[config.mk]
export PLATFORM = ihp-sg13g2
export DESIGN_NAME = mode_runner_flat
export DESIGN_NICKNAME = d
export VERILOG_FILES = /design/src/rtl/mode_runner_if.sv /design/src/rtl/mode_runner.sv /design/src/flat_wrapper.sv
export SDC_FILE = /design/constraint.sdc
export NUM_CORES = 1
export LEC_CHECK = 0
export ABC_AREA = 0
export BUFFER_PORTS_ARGS = -buffer_cell sg13g2_buf_2
export CELL_PAD_IN_SITES_DETAIL_PLACEMENT = 1
export CELL_PAD_IN_SITES_GLOBAL_PLACEMENT = 1
export CORE_ASPECT_RATIO = 1.1
export CORE_MARGIN = 24
export CORE_UTILIZATION = 43
export CTS_CLUSTER_DIAMETER = 120
export CTS_CLUSTER_SIZE = 6
export DETAILED_ROUTE_END_ITERATION = 7
export PLACE_DENSITY_LB_ADDON = 0.1
export SLEW_MARGIN = 20
export SYNTH_ARGS = -nofsm -noshare
export SYNTH_HDL_FRONTEND = slang
export SYNTH_SLANG_ARGS = --single-unit
[constraint.sdc]
create_clock -name Clock -period 1.6 [get_ports Clock]
set_input_delay 0.32 -clock Clock [delete_from_list [all_inputs] [get_ports Clock]]
set_output_delay 0.32 -clock Clock [all_outputs]
set_load 0.03 [all_outputs]
[src/rtl/mode_runner_if.sv]
// mode_runner_if: program-control bundle for mode_runner.
//   Mode[3:0]      one-hot program select (controller -> runner)
//   Start          run request, sampled only while idle
//   Pause          freezes the active run while high
//   Abort          terminates any run
//   isRunning      high through FILL/WASH/RINSE/SPIN, including while paused
//   Phase[2:0]     0=IDLE 1=FILL 2=WASH 3=RINSE 4=SPIN 5=DONE
//   Remaining[7:0] cycles left in the current phase minus one
//   Done           one-cycle pulse on normal completion
//   Error          one-cycle pulse when Start is refused for an invalid Mode
interface mode_runner_if;
    logic [3:0] Mode;
    logic       Start;
    logic       Pause;
    logic       Abort;
    logic       isRunning;
    logic [2:0] Phase;
    logic [7:0] Remaining;
    logic       Done;
    logic       Error;

    modport master (
        output Mode, Start, Pause, Abort,
        input  isRunning, Phase, Remaining, Done, Error
    );

    modport slave (
        input  Mode, Start, Pause, Abort,
        output isRunning, Phase, Remaining, Done, Error
    );
endinterface

[src/rtl/mode_runner.sv]
// mode_runner: sequences a FILL -> WASH -> RINSE -> SPIN -> DONE program.
// The WASH length depends on which one-hot Mode bit was latched at Start.
// Ports:
//   Clock  rising-edge clock for all state
//   Reset  synchronous, active-high reset
//   bus    mode_runner_if.slave: Mode/Start/Pause/Abort in,
//          isRunning/Phase/Remaining/Done/Error out (all registered)
module mode_runner #(
    parameter int unsigned FILL_LEN  = 4,
    parameter int unsigned WASH_BASE = 8,
    parameter int unsigned WASH_STEP = 4,
    parameter int unsigned RINSE_LEN = 6,
    parameter int unsigned SPIN_LEN  = 5
) (
    input  logic          Clock,
    input  logic          Reset,
    mode_runner_if.slave  bus
);

    // Encoding equals the Phase output code, so Phase is the state register.
    typedef enum logic [2:0] {
        ST_IDLE  = 3'd0,
        ST_FILL  = 3'd1,
        ST_WASH  = 3'd2,
        ST_RINSE = 3'd3,
        ST_SPIN  = 3'd4,
        ST_DONE  = 3'd5
    } state_e;

    state_e     state_q, state_d;
    logic [7:0] rem_q, rem_d;
    logic [3:0] mode_q, mode_d;
    logic       running_q, running_d;
    logic       done_q, done_d;
    logic       error_q, error_d;

    // WASH length for the latched mode, clamped to the 8-bit counter range.
    function automatic logic [7:0] wash_len(input logic [3:0] m);
        int unsigned s;
        s = WASH_BASE;
        for (int unsigned k = 0; k < 4; k++) begin
            if (m[k]) begin
                s = WASH_BASE + WASH_STEP * k;
            end
        end
        if (s > 255) begin
            s = 255;
        end
        return 8'(s);
    endfunction

    always_comb begin
        state_d = state_q;
        rem_d   = rem_q;
        mode_d  = mode_q;
        error_d = 1'b0;

        unique case (state_q)
            ST_IDLE: begin
                rem_d = '0;
                // Abort outranks Start, so an aborting Start is neither run nor flagged.
                if (bus.Start && !bus.Abort) begin
                    if ($onehot(bus.Mode)) begin
                        mode_d  = bus.Mode;
                        state_d = ST_FILL;
                        rem_d   = 8'(FILL_LEN - 1);
                    end else begin
                        error_d = 1'b1;
                    end
                end
            end
            ST_DONE: begin
                state_d = ST_IDLE;
                rem_d   = '0;
            end
            default: begin
                if (bus.Abort) begin
                    state_d = ST_IDLE;
                    rem_d   = '0;
                end else if (!bus.Pause) begin
                    if (rem_q == 8'd0) begin
                        unique case (state_q)
                            ST_FILL: begin
                                state_d = ST_WASH;
                                rem_d   = wash_len(mode_q) - 8'd1;
                            end
                            ST_WASH: begin
                                state_d = ST_RINSE;
                                rem_d   = 8'(RINSE_LEN - 1);
                            end
                            ST_RINSE: begin
                                state_d = ST_SPIN;
                                rem_d   = 8'(SPIN_LEN - 1);
                            end
                            ST_SPIN: begin
                                state_d = ST_DONE;
                                rem_d   = '0;
                            end
                            default: begin
                                state_d = ST_IDLE;
                                rem_d   = '0;
                            end
                        endcase
                    end else begin
                        rem_d = rem_q - 8'd1;
                    end
                end
            end
        endcase

        running_d = (state_d == ST_FILL) || (state_d == ST_WASH) ||
                    (state_d == ST_RINSE) || (state_d == ST_SPIN);
        done_d    = (state_d == ST_DONE);
    end

    always_ff @(posedge Clock) begin
        if (Reset) begin
            state_q   <= ST_IDLE;
            rem_q     <= '0;
            mode_q    <= '0;
            running_q <= 1'b0;
            done_q    <= 1'b0;
            error_q   <= 1'b0;
        end else begin
            state_q   <= state_d;
            rem_q     <= rem_d;
            mode_q    <= mode_d;
            running_q <= running_d;
            done_q    <= done_d;
            error_q   <= error_d;
        end
    end

    assign bus.isRunning = running_q;
    assign bus.Phase     = 3'(state_q);
    assign bus.Remaining = rem_q;
    assign bus.Done      = done_q;
    assign bus.Error     = error_q;

endmodule

[src/flat_wrapper.sv]
// flat-port wrapper written by rule: the top's interface ports become plain ports
module mode_runner_flat 
#(
    parameter int unsigned FILL_LEN  = 4,
    parameter int unsigned WASH_BASE = 8,
    parameter int unsigned WASH_STEP = 4,
    parameter int unsigned RINSE_LEN = 6,
    parameter int unsigned SPIN_LEN  = 5
)
  (Clock, Reset, bus_Mode, bus_Start, bus_Pause, bus_Abort, bus_isRunning, bus_Phase, bus_Remaining, bus_Done, bus_Error);
  mode_runner_if bus_i ();
  input  logic Clock;
  input  logic Reset;
  input wire logic [$bits(bus_i.Mode)-1:0] bus_Mode;
  input wire logic [$bits(bus_i.Start)-1:0] bus_Start;
  input wire logic [$bits(bus_i.Pause)-1:0] bus_Pause;
  input wire logic [$bits(bus_i.Abort)-1:0] bus_Abort;
  output wire logic [$bits(bus_i.isRunning)-1:0] bus_isRunning;
  output wire logic [$bits(bus_i.Phase)-1:0] bus_Phase;
  output wire logic [$bits(bus_i.Remaining)-1:0] bus_Remaining;
  output wire logic [$bits(bus_i.Done)-1:0] bus_Done;
  output wire logic [$bits(bus_i.Error)-1:0] bus_Error;
  assign bus_i.Mode = bus_Mode;
  assign bus_i.Start = bus_Start;
  assign bus_i.Pause = bus_Pause;
  assign bus_i.Abort = bus_Abort;
  assign bus_isRunning = bus_i.isRunning;
  assign bus_Phase = bus_i.Phase;
  assign bus_Remaining = bus_i.Remaining;
  assign bus_Done = bus_i.Done;
  assign bus_Error = bus_i.Error;
  mode_runner #(.FILL_LEN(FILL_LEN), .WASH_BASE(WASH_BASE), .WASH_STEP(WASH_STEP), .RINSE_LEN(RINSE_LEN), .SPIN_LEN(SPIN_LEN)) u_core (.Clock(Clock), .Reset(Reset), .bus(bus_i));
endmodule
# Word-level counts from Yosys, hierarchy flattened
# Index checks and enable logic that the tools add are counted.
# word_totals
ram_bits	0
out_inout_bits	14
reg_bits	18
inputBits	9
wordCells	65
latchBits	0
rom_bits	0
memories	0
# op_classes
mul	0
n_shift	0
bitwise	2
div_mod_pow	0
add_sub_neg	5
reduce_logical	10
n_eq_ne	12
mux	29
order_cmp	1
# op_table
op	count
two-way mux 32 bit	5
two-way mux 8 bit	10
> comparator 32 x 8 -> 1 bit, second input constant	1
case mux 8 bit (3 select lines)	1
two-way mux 3 bit	6
case mux 8 bit (2 select lines)	1
subtractor 8 x 1 -> 8 bit, second input constant	2
== test 3 x 2 -> 1 bit, second input constant	4
== test 3 bit, second input constant	4
case mux 3 bit (4 select lines)	1
two-way mux 5 bit	2
== test 3 x 1 -> 1 bit, second input constant	3
zero test 8 bit	1
case mux 3 bit (2 select lines)	1
adder 1 x 1 -> 2 bit	2
!= test 4 x 1 -> 1 bit, second input constant	1
adder 3 bit	1
zero test 3 bit	1
logical OR 1 bit	3
AND reduction 3 bit	1
OR reduction 3 bit	1
two-way mux 2 bit	1
NOT 1 bit	2
OR reduction 2 bit	1
3 further kinds	3

# Logic depth before layout (Yosys ltp)
# Gate-level depths: netlist of the first run.
# logic_depth
depth_word	21
mapped_depth	6
mapped_depth_nobuf	5

# Worst setup path before layout of the first run
# Ideal clock, no wire load.
# synth_timing
path_type	input to register
start	input port bus_Pause
end	register u_core.running_q, in the netlist u_core.bus.isRunning
n_path_buf	0
arrival_time_ns	1.100
setup_slack_ns	0.378
setup_ns	0.122
stages	5
path_cell_list	nor3_2 nand3_1 or2_1 a221oi_1 mux2_1
# synth_via
elab_chain_len	7
elab_cells_between_ends	10
classes_between	eq/ne (4); mux (3); reduce/logical (3)
# synth_lines
element	line_no	rtl
start, declared	flat_wrapper.sv:16	input wire logic [$bits(bus_i.Pause)-1:0] bus_Pause;
two-way mux 3 bit (*)	mode_runner.sv:80	end else if (!bus.Pause) begin
two-way mux 3 bit (*)	mode_runner.sv:77	if (bus.Abort) begin
case mux 3 bit (2 select lines) (*)	mode_runner.sv:58	unique case (state_q)
== test 3 x 1 -> 1 bit / == test 3 x 2 -> 1 bit (equally long branches)	mode_runner.sv:111	running_d = (state_d == ST_FILL) || (state_d == ST_WASH) ||
logical OR 1 bit (2 in a row)	mode_runner.sv:111	
logical OR 1 bit (*)	mode_runner.sv:112	(state_d == ST_RINSE) || (state_d == ST_SPIN);
end signal, assigned	mode_runner.sv:128	running_q <= running_d;
end, declared	mode_runner.sv:33	logic running_q, running_d;
# Every way passes the cells marked *; elsewhere a longest branch is shown, timed or not.
# A chain may end at the register's enable or synchronous reset.

# Worst setup path in the final report of the first run
# layout_timing
start	register u_core.rem_q[7], in the netlist u_core.bus.Remaining[7]
end	register u_core.running_q, in the netlist u_core.bus.isRunning
# layout_via
elab_chain_len	9
elab_cells_between_ends	12
classes_between	eq/ne (4); mux (4); reduce/logical (4)
# layout_lines
element	line_no	rtl
start, declared	mode_runner.sv:31	logic [7:0] rem_q, rem_d;
start signal, assigned	mode_runner.sv:126	rem_q <= rem_d;
zero test 8 bit (*)	mode_runner.sv:81	if (rem_q == 8'd0) begin
two-way mux 3 bit (*)	mode_runner.sv:81	
two-way mux 3 bit (*)	mode_runner.sv:80	
two-way mux 3 bit (*)	mode_runner.sv:77	
case mux 3 bit (2 select lines) (*)	mode_runner.sv:58	
== test 3 x 1 -> 1 bit / == test 3 x 2 -> 1 bit (equally long branches)	mode_runner.sv:111	
logical OR 1 bit (2 in a row)	mode_runner.sv:111	
logical OR 1 bit (*)	mode_runner.sv:112	
# Marked as above.

==> flow_summary_export.csv, run 1 <==
group,metric,value,unit
detailed_routing,top_layer,"Metal4",
yosys,synth_area_per_cell,14.5,µm²
cells_and_area,fin_util,53.4,%
critical_path,critPathKind,"reg2reg",
yosys,synth_cell_type_count,26,
cells_and_area,fillCellCount,335,
cts,postCtsSetupRepairBufs,0,
cts,cts_resized,0,
grt,grt_max_degree,9,
status,status,"completed",
detailed_routing,viasPerCell,5.69,
sta,drv_fanout,0,
cells_and_area,area_growth_syn_to_layout,19.1,%
critical_path,crit_path_cell_trace,"nor3_2 -> nand3_1 -> or2_1 -> a221oi_1 -> mux2_1",
yosys,yosys_register_bits,17,
yosys,synth_top_cells_by_area,"dfrbpq_1, a21oi_1, nor2_1",
yosys,ys_seq_area_share,42.4,%
die,start_util,44.9,%
critical_path,path_buf_inv,0,
power_and_ir_drop,p_int,0.670,mW
min_path,hold_class,"in2reg",
sta,finalHoldViolCount,0,
critical_path,crit_cells,5,
placed_design,gp_congestion,0.498,
sta,finalClockSkew,0.00568,ns
detailed_routing,dr.pass1.iters,4,
placed_design,hpwl,3420,µm
critical_path,start_kind,"flip-flop",
power_and_ir_drop,clkPwrFrac,21.3,%
sta,fmax,0.785,GHz
power_and_ir_drop,switching_share,18.0,%
critical_path,worstReg2RegStart,"u_core.bus.Remaining[7]$_SDFFE_PP0P_",
job,maxCapViolCount,0,
detailed_routing,wl_metal4,68,µm
critical_path,slowest_stage,"nand3_1",
grt,groute.usage.overall,4.77,%
yosys,ys.warnings.count,1,
power_and_ir_drop,p_per_area,350,nW/µm²
sta,tightest_slew,0.250,ns
power_and_ir_drop,p_total,0.817,mW
power_and_ir_drop,power_frac_seq,70.9,%
sta,final-setup-viol-count,0,
critical_path,slowest_delay,0.25,ns
detailed_routing,route.metal3.wl,1760,µm
cts,h-tree-depth,2,
die,num_rows,18,
power_and_ir_drop,p_switching,0.147,mW
cts,cts_sinks,17,
die,tap_cells,0,
cells_and_area,final-seq-area,833,µm²
grt,overflow,0,
cts,cts_root_buf,"buf_2",
cts,clockBufferDepth,2,
yosys,syn_area,1960,µm²
critical_path,critPathCaptureType,"flip-flop",
cells_and_area,fin_area,2340,µm²
sta,min_period,1.27,ns
critical_path,critPathCapture,"u_core.bus.isRunning$_SDFF_PP0_",
detailed_routing,num_vias,1030,
cts,cts_tree,"built",
cts,clk_pin_slew_worst_paths,0.06,ns
cells_and_area,multi_input_area,1060,µm²
yosys,synth.top_cell.area_share,42.4,%
yosys,synth_largest_area_cell,"dfrbpq_1",
cts,cts_hold_buf,0,
power_and_ir_drop,peakVddDrop,2.75,mV
cts,clk_latency,0.20,ns
detailed_routing,drt-metal2-wl,2440,µm
critical_path,r2r_slack,0.33,ns
detailed_routing,ant_nets,0,
placed_design,placed_area,2280,µm²
die,die-area,13400,µm²
cells_and_area,drive_gt1_share,18.2,%
sta,slew_violations,0,
die,coreArea,4380,µm²
grt,antenna_found_initial,0,
critical_path,required,1.70,ns
critical_path,critPathLaunch,"u_core.bus.Remaining[7]$_SDFFE_PP0P_",
detailed_routing,routed_wl,4270,µm
sta,max_slew_margin,90.0,%
detailed_routing,wl_per_cell,23.6,µm
die,io_pins,23,
power_and_ir_drop,comb_power_share,7.8,%
critical_path,critPathTopFamily,"simple AND/OR/NAND/NOR gates",
detailed_routing,drt_iter0_markers,111,
critical_path,cp_max_fo,6,
sta,hold_slack,0.304,ns
detailed_routing,drc,0,
cells_and_area,diodes,0,
grt,grt_pass1_wl,6860,µm
sta,tns,0,ns
grt,grt_pass1_vias,1084,
cts,numCtsBuffers,5,
critical_path,arrival,1.37,ns
sta,fin_crit_sh,79.6,%
die,dieHeight,119,µm
yosys,postSynthCellCount,135,
critical_path,reg2reg_depth,5,
sta,rsz0062_at_grt,"false",
critical_path,rr_endpoint,"u_core.bus.isRunning$_SDFF_PP0_",
power_and_ir_drop,leakage,117,nW
die,fp.dieW,112,µm
cells_and_area,nNetsFinal,189,
placed_design,io_buffers,22,
power groups by stage:
stage / sequential, mW / combinational [mW] / clock [mW]
floorplan: 0.592 / 0.0373 / 0
global placement: 0.589 / 0.0617 / 0
detailed placement: 0.590 / 0.0635 / 0
CTS: 0.579 / 0.0639 / 0.180
global route: 0.578 / 0.0719 / 0.202
finish: 0.580 / 0.0640 / 0.174
worst min-delay path: cells and delay by family:
kind,cells,cell delay [ns]
and+or+nand+nor,2,0.10
buffers and inverters,1,0.06
placed cells by master (no fill, tap or decap):
cell       n
nor3_2     3
a21oi_1   13
nor3_1     7
and2_1     4
nand2_1   10
buf_2     27
o21ai_1   11
buf_1      6
and4_1     1
or2_1      3
mux2_1     2
nand3_1    4
xnor2_1    2
inv_1      6
nor2b_1   10
a21oi_2    1
a221oi_1   2
a22oi_1    2
tiehi     17
nand2b_1   8
nor4_1     3
mux2_2     2
nor2_1    14
or3_1      4
nand3b_1   2
dfrbpq_1  17
synthesized netlist by cell type:
| master | instances |
|---|---|
| dfrbpq_1 | 17 |
| nor2_1 | 14 |
| a21oi_1 | 13 |
| o21ai_1 | 11 |
| nand2_1 | 10 |
| nor2b_1 | 10 |
| nand2b_1 | 8 |
| nor3_1 | 7 |
| buf_1 | 5 |
| and2_1 | 4 |
| nand3_1 | 4 |
| or3_1 | 4 |
| inv_1 | 3 |
| nor3_2 | 3 |
| nor4_1 | 3 |
| or2_1 | 3 |
| a221oi_1 | 2 |
| a22oi_1 | 2 |
| mux2_1 | 2 |
| mux2_2 | 2 |
| nand3b_1 | 2 |
| xnor2_1 | 2 |
| a21oi_2 | 1 |
| and4_1 | 1 |
| buf_2 | 1 |
| tiehi | 1 |
stage by stage:
step                worst slack [ns]  cells
global placement               0.259    173
CTS                            0.322    181
floorplan                      0.378    151
global route                   0.258    181
detailed placement             0.225    173
finish                         0.326    181
layout make-up:
| type | count | area share, % |
|---|---|---|
| clock buffers | 5 | 1.94 |
| tie cells | 17 | 5.28 |
| repair buffers | 28 | 10.4 |
| flip-flops and latches | 17 | 35.6 |
| multi-input cells | 108 | 45.4 |
| inverters | 3 | 0.698 |
| clock inverters | 3 | 0.698 |
logic make-up (layout without fill, tap and decap cells):
kind of cell              Yosys count  count (layout)  synth area share, %
and+or+nand+nor                    73              73                 34.3
AOI/OAI and AO/OA                  29              29                 14.4
DFF                                17              17                 42.4
buffers and inverters               9              39                 3.14
muxes                               4               4                 3.88
xor gates and xnor gates            2               2                 1.48
other                               1              17                0.370
how the worst min path moves through the flow:
stage               slack (ns)                       endpoint  cells past startpoint                           from
floorplan                 0.28  u_core.mode_q[2]$_SDFFE_PP0P_                      2  u_core.mode_q[2]$_SDFFE_PP0P_
global route              0.29    u_core.bus.Error$_SDFF_PP0_                      3                      bus_Start
CTS                       0.30    u_core.bus.Error$_SDFF_PP0_                      3                      bus_Start
global placement          0.31  u_core.mode_q[2]$_SDFFE_PP0P_                      2  u_core.mode_q[2]$_SDFFE_PP0P_
finish                    0.30    u_core.bus.Error$_SDFF_PP0_                      3                      bus_Start
detailed placement        0.32  u_core.mode_q[1]$_SDFFE_PP0P_                      2  u_core.mode_q[1]$_SDFFE_PP0P_
sequential cells by signal (all words and copies together) (netlist names):
name	flops
u_core.bus.Remaining	8
u_core.bus.Phase	3
u_core.mode_q	3
u_core.bus.Done	1
u_core.bus.Error	1
u_core.bus.isRunning	1
per-layer routing:
layer	GRT usage, %	vias to the layer above
Metal5	0	-
Metal4	0.178	0
Metal3	6.84	13
Metal2	12.8	463
Metal1	-	554
(Power assumes the default switching activity.)
==> run 2, diff against run 1 <==
--- a/config.mk
+++ b/config.mk
@@ -5,13 +5,13 @@
 export SDC_FILE = /design/constraint.sdc
 export NUM_CORES = 1
 export LEC_CHECK = 0
-export ABC_AREA = 0
+export ABC_AREA = 1
 export BUFFER_PORTS_ARGS = -buffer_cell sg13g2_buf_2
 export CELL_PAD_IN_SITES_DETAIL_PLACEMENT = 1
 export CELL_PAD_IN_SITES_GLOBAL_PLACEMENT = 1
 export CORE_ASPECT_RATIO = 1.1
 export CORE_MARGIN = 24
-export CORE_UTILIZATION = 43
+export CORE_UTILIZATION = 37
 export CTS_CLUSTER_DIAMETER = 120
 export CTS_CLUSTER_SIZE = 6
 export DETAILED_ROUTE_END_ITERATION = 7
==> constraint.sdc (replaced) <==
create_clock -name Clock -period 1.12 [get_ports Clock]
set_input_delay 0.224 -clock Clock [delete_from_list [all_inputs] [get_ports Clock]]
set_output_delay 0.224 -clock Clock [all_outputs]
set_load 0.03 [all_outputs]
==> run 2 against run 1 <==
The run now ends with negative setup slack unresolved. Power rose by 51%. Synthesized cell count down 3.7%. First-iteration DRC count down 41%. Count of clock-buffer cells in the layout is the same. Synthesized area is 7.9% lower. Highest routed layer unchanged. Worst hold slack worse by 0.094 ns. Combinational power rose by 130%. Sequential share of layout area shrank 2.1 points.
==> flow_summary_export.csv, run 2 <==
group,metric,value,unit
cts,numCtsBuffers,5,
die,die-area,13900,µm²
status,status,"complete, but fails checks",
grt,grt_pass1_wl,6830,µm
yosys,synth_top_cells_by_area,"dfrbpq_1, nand2_1, nand3_1",
yosys,synth_common_cells,"inv_1, nand2_1, dfrbpq_1, nand3_1, nor2_1",
sta,tns,-2.14,ns
sta,tightest_slew,0.160,ns
cts,clockBufferDepth,2,
cells_and_area,multi_input_area,907,µm²
grt,overflow,0,
cts,cts_sinks,17,
cts,clk_pin_slew_worst_paths,0.06,ns
detailed_routing,top_layer,"Metal4",
die,dieHeight,121,µm
sta,rsz0062_at_grt,"true",
grt,antenna_found_initial,0,
critical_path,arrival,1.48,ns
detailed_routing,ant_nets,0,
cells_and_area,nNetsFinal,217,
placed_design,dp_slack,-0.259,ns
critical_path,required,1.20,ns
grt,grt_max_degree,8,
cells_and_area,fin_util,55.6,%
placed_design,io_buffers,22,
die,num_rows,18,
placed_design,gp_congestion,0.488,
detailed_routing,num_vias,1092,
cells_and_area,area_growth_syn_to_layout,38.6,%
cells_and_area,drive_gt1_share,24.9,%
yosys,synth_largest_area_cell,"dfrbpq_1",
status,violations,"negative setup slack",
detailed_routing,drc,0,
detailed_routing,routed_wl,4520,µm
sta,final-setup-viol-count,12,
sta,slew_violations,0,
cts,cts_root_buf,"buf_2",
power_and_ir_drop,peakVddDrop,3.02,mV
yosys,synth_area_per_cell,13.9,µm²
detailed_routing,wl_metal4,192,µm
critical_path,cp_max_fo,4,
cells_and_area,mostFrequentLayoutCell,"buf_2",
yosys,synth.top_cell.area_share,46.1,%
sta,max_slew_margin,93.6,%
detailed_routing,drt-metal2-wl,2610,µm
die,coreArea,4510,µm²
sta,min_period,1.40,ns
placed_design,hpwl,3570,µm
sta,fin_crit_sh,125,%
job,maxCapViolCount,0,
sta,fin_ws,-0.282,ns
yosys,yosys_register_bits,17,
cells_and_area,final-seq-area,840,µm²
yosys,postSynthCellCount,130,
die,start_util,40.1,%
cells_and_area,final_cell_mix,"buf_2, buf_1, inv_1",
cts,clk_latency,0.20,ns
grt,groute.usage.overall,4.69,%
cells_and_area,diodes,0,
sta,finalHoldViolCount,0,
die,fp.dieW,115,µm
critical_path,start_kind,"flip-flop",
die,io_pins,23,
cts,cts_tree,"built",
detailed_routing,wl_per_cell,21.6,µm
detailed_routing,viasPerCell,5.22,
min_path,hold_class,"in2reg",
sta,drv_fanout,0,
cells_and_area,largest_reg_flops,8,
critical_path,critPathCaptureType,"flip-flop",
yosys,synth_ff_type,"dfrbpq_1",
critical_path,critPathKind,"reg2reg",
detailed_routing,route.metal3.wl,1710,µm
detailed_routing,drt_iter0_markers,66,
yosys,ys_seq_area_share,46.1,%
yosys,syn_area,1810,µm²
power_and_ir_drop,leakage,111,nW
cts,h-tree-depth,2,
die,tap_cells,0,
sta,fmax,0.713,GHz
detailed_routing,dr.pass1.iters,5,
cells_and_area,fillCellCount,354,
sta,finalClockSkew,0.00836,ns
yosys,ys.warnings.count,1,
power_and_ir_drop,p_per_area,492,nW/µm²
yosys,synth_cell_type_count,23,
grt,grt_pass1_vias,1106,
==> run 2: cell type report <==
| type | count | area share (%) |
|---|---|---|
| sequential | 17 | 33.6 |
| multi-input combinational | 93 | 36.2 |
| clock inverter | 3 | 0.652 |
| clock buffer | 5 | 1.81 |
| inverter | 18 | 3.99 |
| tie | 17 | 4.93 |
| timing repair buffer | 56 | 18.8 |
==> run 2: where the power goes <==
| group | switching, mW | total, mW | internal (mW) |
|---|---|---|---|
| logic | 0.0868 | 0.147 | 0.0607 |
| registers | 0.00534 | 0.839 | 0.833 |
| clock network | 0.148 | 0.245 | 0.0968 |
| total | 0.240 | 1.23 | 0.991 |
==> run 2: path summary, 6_finish.rpt <==
path         depth (start not counted)                                  from  slack, ns                              end
max                                 12  u_core.bus.Remaining[0]$_SDFFE_PP0P_      -0.28  u_core.bus.isRunning$_SDFF_PP0_
min                                  2                                 Reset       0.21   u_core.bus.Phase[2]$_SDFF_PP0_
max reg2reg                         12  u_core.bus.Remaining[0]$_SDFFE_PP0P_      -0.28  u_core.bus.isRunning$_SDFF_PP0_
min reg2reg                          2         u_core.mode_q[1]$_SDFFE_PP0P_       0.31    u_core.mode_q[1]$_SDFFE_PP0P_
==> run 2: cells by family after synthesis <==
logic type	count (synthesis)	share of synthesized area, %
AOI/OAI and AO/OA	24	12.5
buffers and inverters	19	5.82
xor gates and xnor gates	5	4.02
other	1	0.402
and+or+nand+nor	64	31.1
DFF	17	46.1
==> run 2: what timing repair did <==
item                                    in CTS  in global routing
endpoints found under the hold margin        0                  0
resized for setup                            8                 10
endpoints found under the setup margin      10                 15
pin swaps                                    2                 12
setup buffers                                6                  4
hold buffers                                 0                  0
==> run 2: metal layers <==
metal | global-route usage (%) | vias up
Metal5 | 0 | -
Metal4 | 0.277 | 0
Metal3 | 6.30 | 24
Metal2 | 13.0 | 482
Metal1 | - | 586
==> run 2: through the flow <==
step           cells  hold WS [ns]  power [mW]  area (µm²)
4_1_cts          211         0.200        1.24        2480
2_1_floorplan    146         0.275       0.928        1930
5_1_grt          209         0.181        1.29        2500
6_report         209         0.210        1.23        2500
3_5_place_dp     197         0.301       0.983        2340
3_3_place_gp     197         0.296       0.978        2340
==> run 2: critical path, cell delays in order (launching register included) <==
cell,delay [ns]
dfrbpq_2,0.20
nor2_2,0.08
nand4_1,0.14
buf_2,0.13
nor3_2,0.15
nand3_1,0.14
buf_1,0.11
nand2_2,0.03
nand3_1,0.12
nand3_1,0.07
nand2_2,0.05
nand2_1,0.03
nor2b_1,0.03
==> run 3, diff against run 2 <==
--- a/config.mk
+++ b/config.mk
@@ -11,11 +11,12 @@
 export CELL_PAD_IN_SITES_GLOBAL_PLACEMENT = 1
 export CORE_ASPECT_RATIO = 1.1
 export CORE_MARGIN = 24
-export CORE_UTILIZATION = 37
+export CORE_UTILIZATION = 41
 export CTS_CLUSTER_DIAMETER = 120
 export CTS_CLUSTER_SIZE = 6
 export DETAILED_ROUTE_END_ITERATION = 7
 export PLACE_DENSITY_LB_ADDON = 0.1
+export RECOVER_POWER = 50
 export SLEW_MARGIN = 20
 export SYNTH_ARGS = -nofsm -noshare
 export SYNTH_HDL_FRONTEND = slang
==> constraint.sdc (replaced) <==
create_clock -name Clock -period 1.5 [get_ports Clock]
set_input_delay 0.3 -clock Clock [delete_from_list [all_inputs] [get_ports Clock]]
set_output_delay 0.3 -clock Clock [all_outputs]
set_load 0.03 [all_outputs]
==> run 3 against run 2 <==
The run now ends clean. Wire length fell by 11%. Design area fell by 10%. Worst hold slack improved by 0.063 ns. Sequential cell count did not move. Count of clock-buffer cells in the layout did not move. Via count fell by 8.8%. Die area fell by 5.8%. First-iteration DRC count rose by 1.5%. Critical path type unchanged.
==> flow_summary_export.csv, run 3 (synthesis results as in run 2) <==
group,metric,value,unit
cells_and_area,mostFrequentLayoutCell,"buf_1",
power_and_ir_drop,clkPwrFrac,20.0,%
cells_and_area,drive_gt1_share,11.8,%
cts,h-tree-depth,2,
sta,fmax,0.737,GHz
cts,clk_latency,0.19,ns
critical_path,critPathKind,"reg2reg",
sta,finalClockSkew,0.00322,ns
sta,hold_slack,0.273,ns
detailed_routing,drt_iter0_markers,67,
cts,cts_tree,"built",
sta,tns,0,ns
power_and_ir_drop,p_per_area,399,nW/µm²
detailed_routing,routed_wl,4000,µm
cells_and_area,fillCellCount,315,
power_and_ir_drop,leakage,97.7,nW
critical_path,crit_path_cell_trace,"nor2_2 -> nand4_1 -> buf_2 -> nor3_2 -> nand2_2 -> nor2_2 -> nor2_1 -> nand3b_1 -> inv_1 -> nand2_1 -> nand2_1 -> nor2b_1",
critical_path,critPathCaptureType,"flip-flop",
power_and_ir_drop,p_total,0.897,mW
critical_path,critPathTopFamily,"simple AND/OR/NAND/NOR gates",
cts,numCtsBuffers,5,
die,fp.dieW,111,µm
grt,antenna_found_initial,0,
cells_and_area,fin_cells,186,
sta,min_period,1.36,ns
sta,fin_crit_sh,90.5,%
placed_design,hpwl,3250,µm
cts,cts_root_buf,"buf_2",
critical_path,start_kind,"flip-flop",
cts,cts_sinks,17,
detailed_routing,num_vias,996,
sta,slew_violations,0,
die,num_rows,17,
status,status,"completed",
sta,tightest_slew,0.280,ns
die,coreArea,4040,µm²
power_and_ir_drop,power_frac_seq,69.9,%
die,io_pins,23,
sta,max_slew_margin,88.8,%
cells_and_area,largest_reg_flops,8,
critical_path,slowest_stage,"dfrbpq_2",
sta,drv_fanout,0,
sta,finalHoldViolCount,0,
detailed_routing,drc,0,
cts,clk_pin_slew_worst_paths,0.06,ns
power_and_ir_drop,switching_share,18.8,%
cells_and_area,fin_util,55.6,%
grt,grt_pass1_wl,6400,µm
die,die-area,13100,µm²
detailed_routing,wl_per_cell,21.5,µm
power_and_ir_drop,comb_power_share,10.1,%
critical_path,slowest_delay,0.21,ns
grt,grt_pass1_vias,1051,
job,maxCapViolCount,0,
die,tap_cells,0,
placed_design,gp_congestion,0.496,
cells_and_area,diodes,0,
detailed_routing,ant_nets,0,
cells_and_area,nNetsFinal,194,
grt,overflow,0,
power_and_ir_drop,p_switching,0.169,mW
cts,clockBufferDepth,2,
die,dieHeight,118,µm
critical_path,arrival,1.44,ns
placed_design,io_buffers,22,
critical_path,required,1.58,ns
power_and_ir_drop,p_int,0.728,mW
detailed_routing,dr.pass1.iters,4,
grt,grt_max_degree,9,
die,start_util,44.7,%
detailed_routing,viasPerCell,5.35,
cells_and_area,final_cell_mix,"buf_1, inv_1, nand2_1, tiehi",
min_path,hold_class,"in2reg",
sta,final-setup-viol-count,0,
cells_and_area,area_growth_syn_to_layout,24.3,%
power_and_ir_drop,peakVddDrop,2.62,mV
grt,groute.usage.overall,4.44,%
critical_path,cp_max_fo,4,
critical_path,path_buf_inv,2,
placed_design,dp_cells,172,
run 3: changes by cell type in the layout (fill, tap and decap cells not counted), sizes merged:
| cell | previous run | this run |
|---|---|---|
| buf | 61 | 38 |
run 3: power groups by stage:
stage	Sequential [mW]	Clock [mW]	Combinational, mW
3_3_place_gp	0.636	0	0.0845
6_report	0.626	0.180	0.0905
5_1_grt	0.625	0.214	0.102
3_5_place_dp	0.636	0	0.0867
4_1_cts	0.626	0.186	0.0871
2_1_floorplan	0.641	0	0.0509
run 3: final timing paths:
check | startpoint | end | slack, ns | cells after the start
worst min register to register | u_core.mode_q[1]$_SDFFE_PP0P_ | u_core.mode_q[1]$_SDFFE_PP0P_ | 0.31 | 2
worst max register to register | u_core.bus.Remaining[1]$_SDFFE_PP0P_ | u_core.bus.isRunning$_SDFF_PP0_ | 0.14 | 12
worst max-delay path | u_core.bus.Remaining[1]$_SDFFE_PP0P_ | u_core.bus.isRunning$_SDFF_PP0_ | 0.14 | 12
worst min-delay path | Reset | u_core.bus.Phase[1]$_SDFF_PP0_ | 0.27 | 2
run 3: final cells by class:
| type | count | area [µm²] | area share, % |
|---|---|---|---|
| flip-flops and latches | 17 | 838 | 37.3 |
| clock buffers | 5 | 45.4 | 2.02 |
| multi-input cells | 93 | 869 | 38.7 |
| clock inverters | 3 | 16.3 | 0.727 |
| tie cells | 17 | 123 | 5.49 |
| inverters | 18 | 98.0 | 4.36 |
| repair buffers | 33 | 256 | 11.4 |
run 3: worst register-to-register path, delay by kind of cell, from the launching register on:
| family | cells | stage delay, ns |
|---|---|---|
| buffers and inverters | 2 | 0.20 |
| flip-flops | 1 | 0.21 |
| AND/OR/NAND/NOR | 10 | 0.85 |
run 3: layer usage:
metal	up-vias	GRT usage [%]	wire length (µm)
Metal1	537	-	-
Metal2	445	12.0	2300
Metal3	14	6.39	1570
Metal4	0	0	125
Metal5	-	0	0
run 3: metrics by stage:
step	area (µm²)	worst slack, ns
after detailed placement	2150	0.0272
after global placement	2150	0.154
after global routing	2250	-0.00648
after CTS	2210	0.000686
final	2250	0.142
after floorplan	1920	0.0863
run 3: timing repair:
item	CTS	global route
resized for setup	0	5
setup endpoints to repair	0	6
setup buffers	0	6
hold buffers	0	0
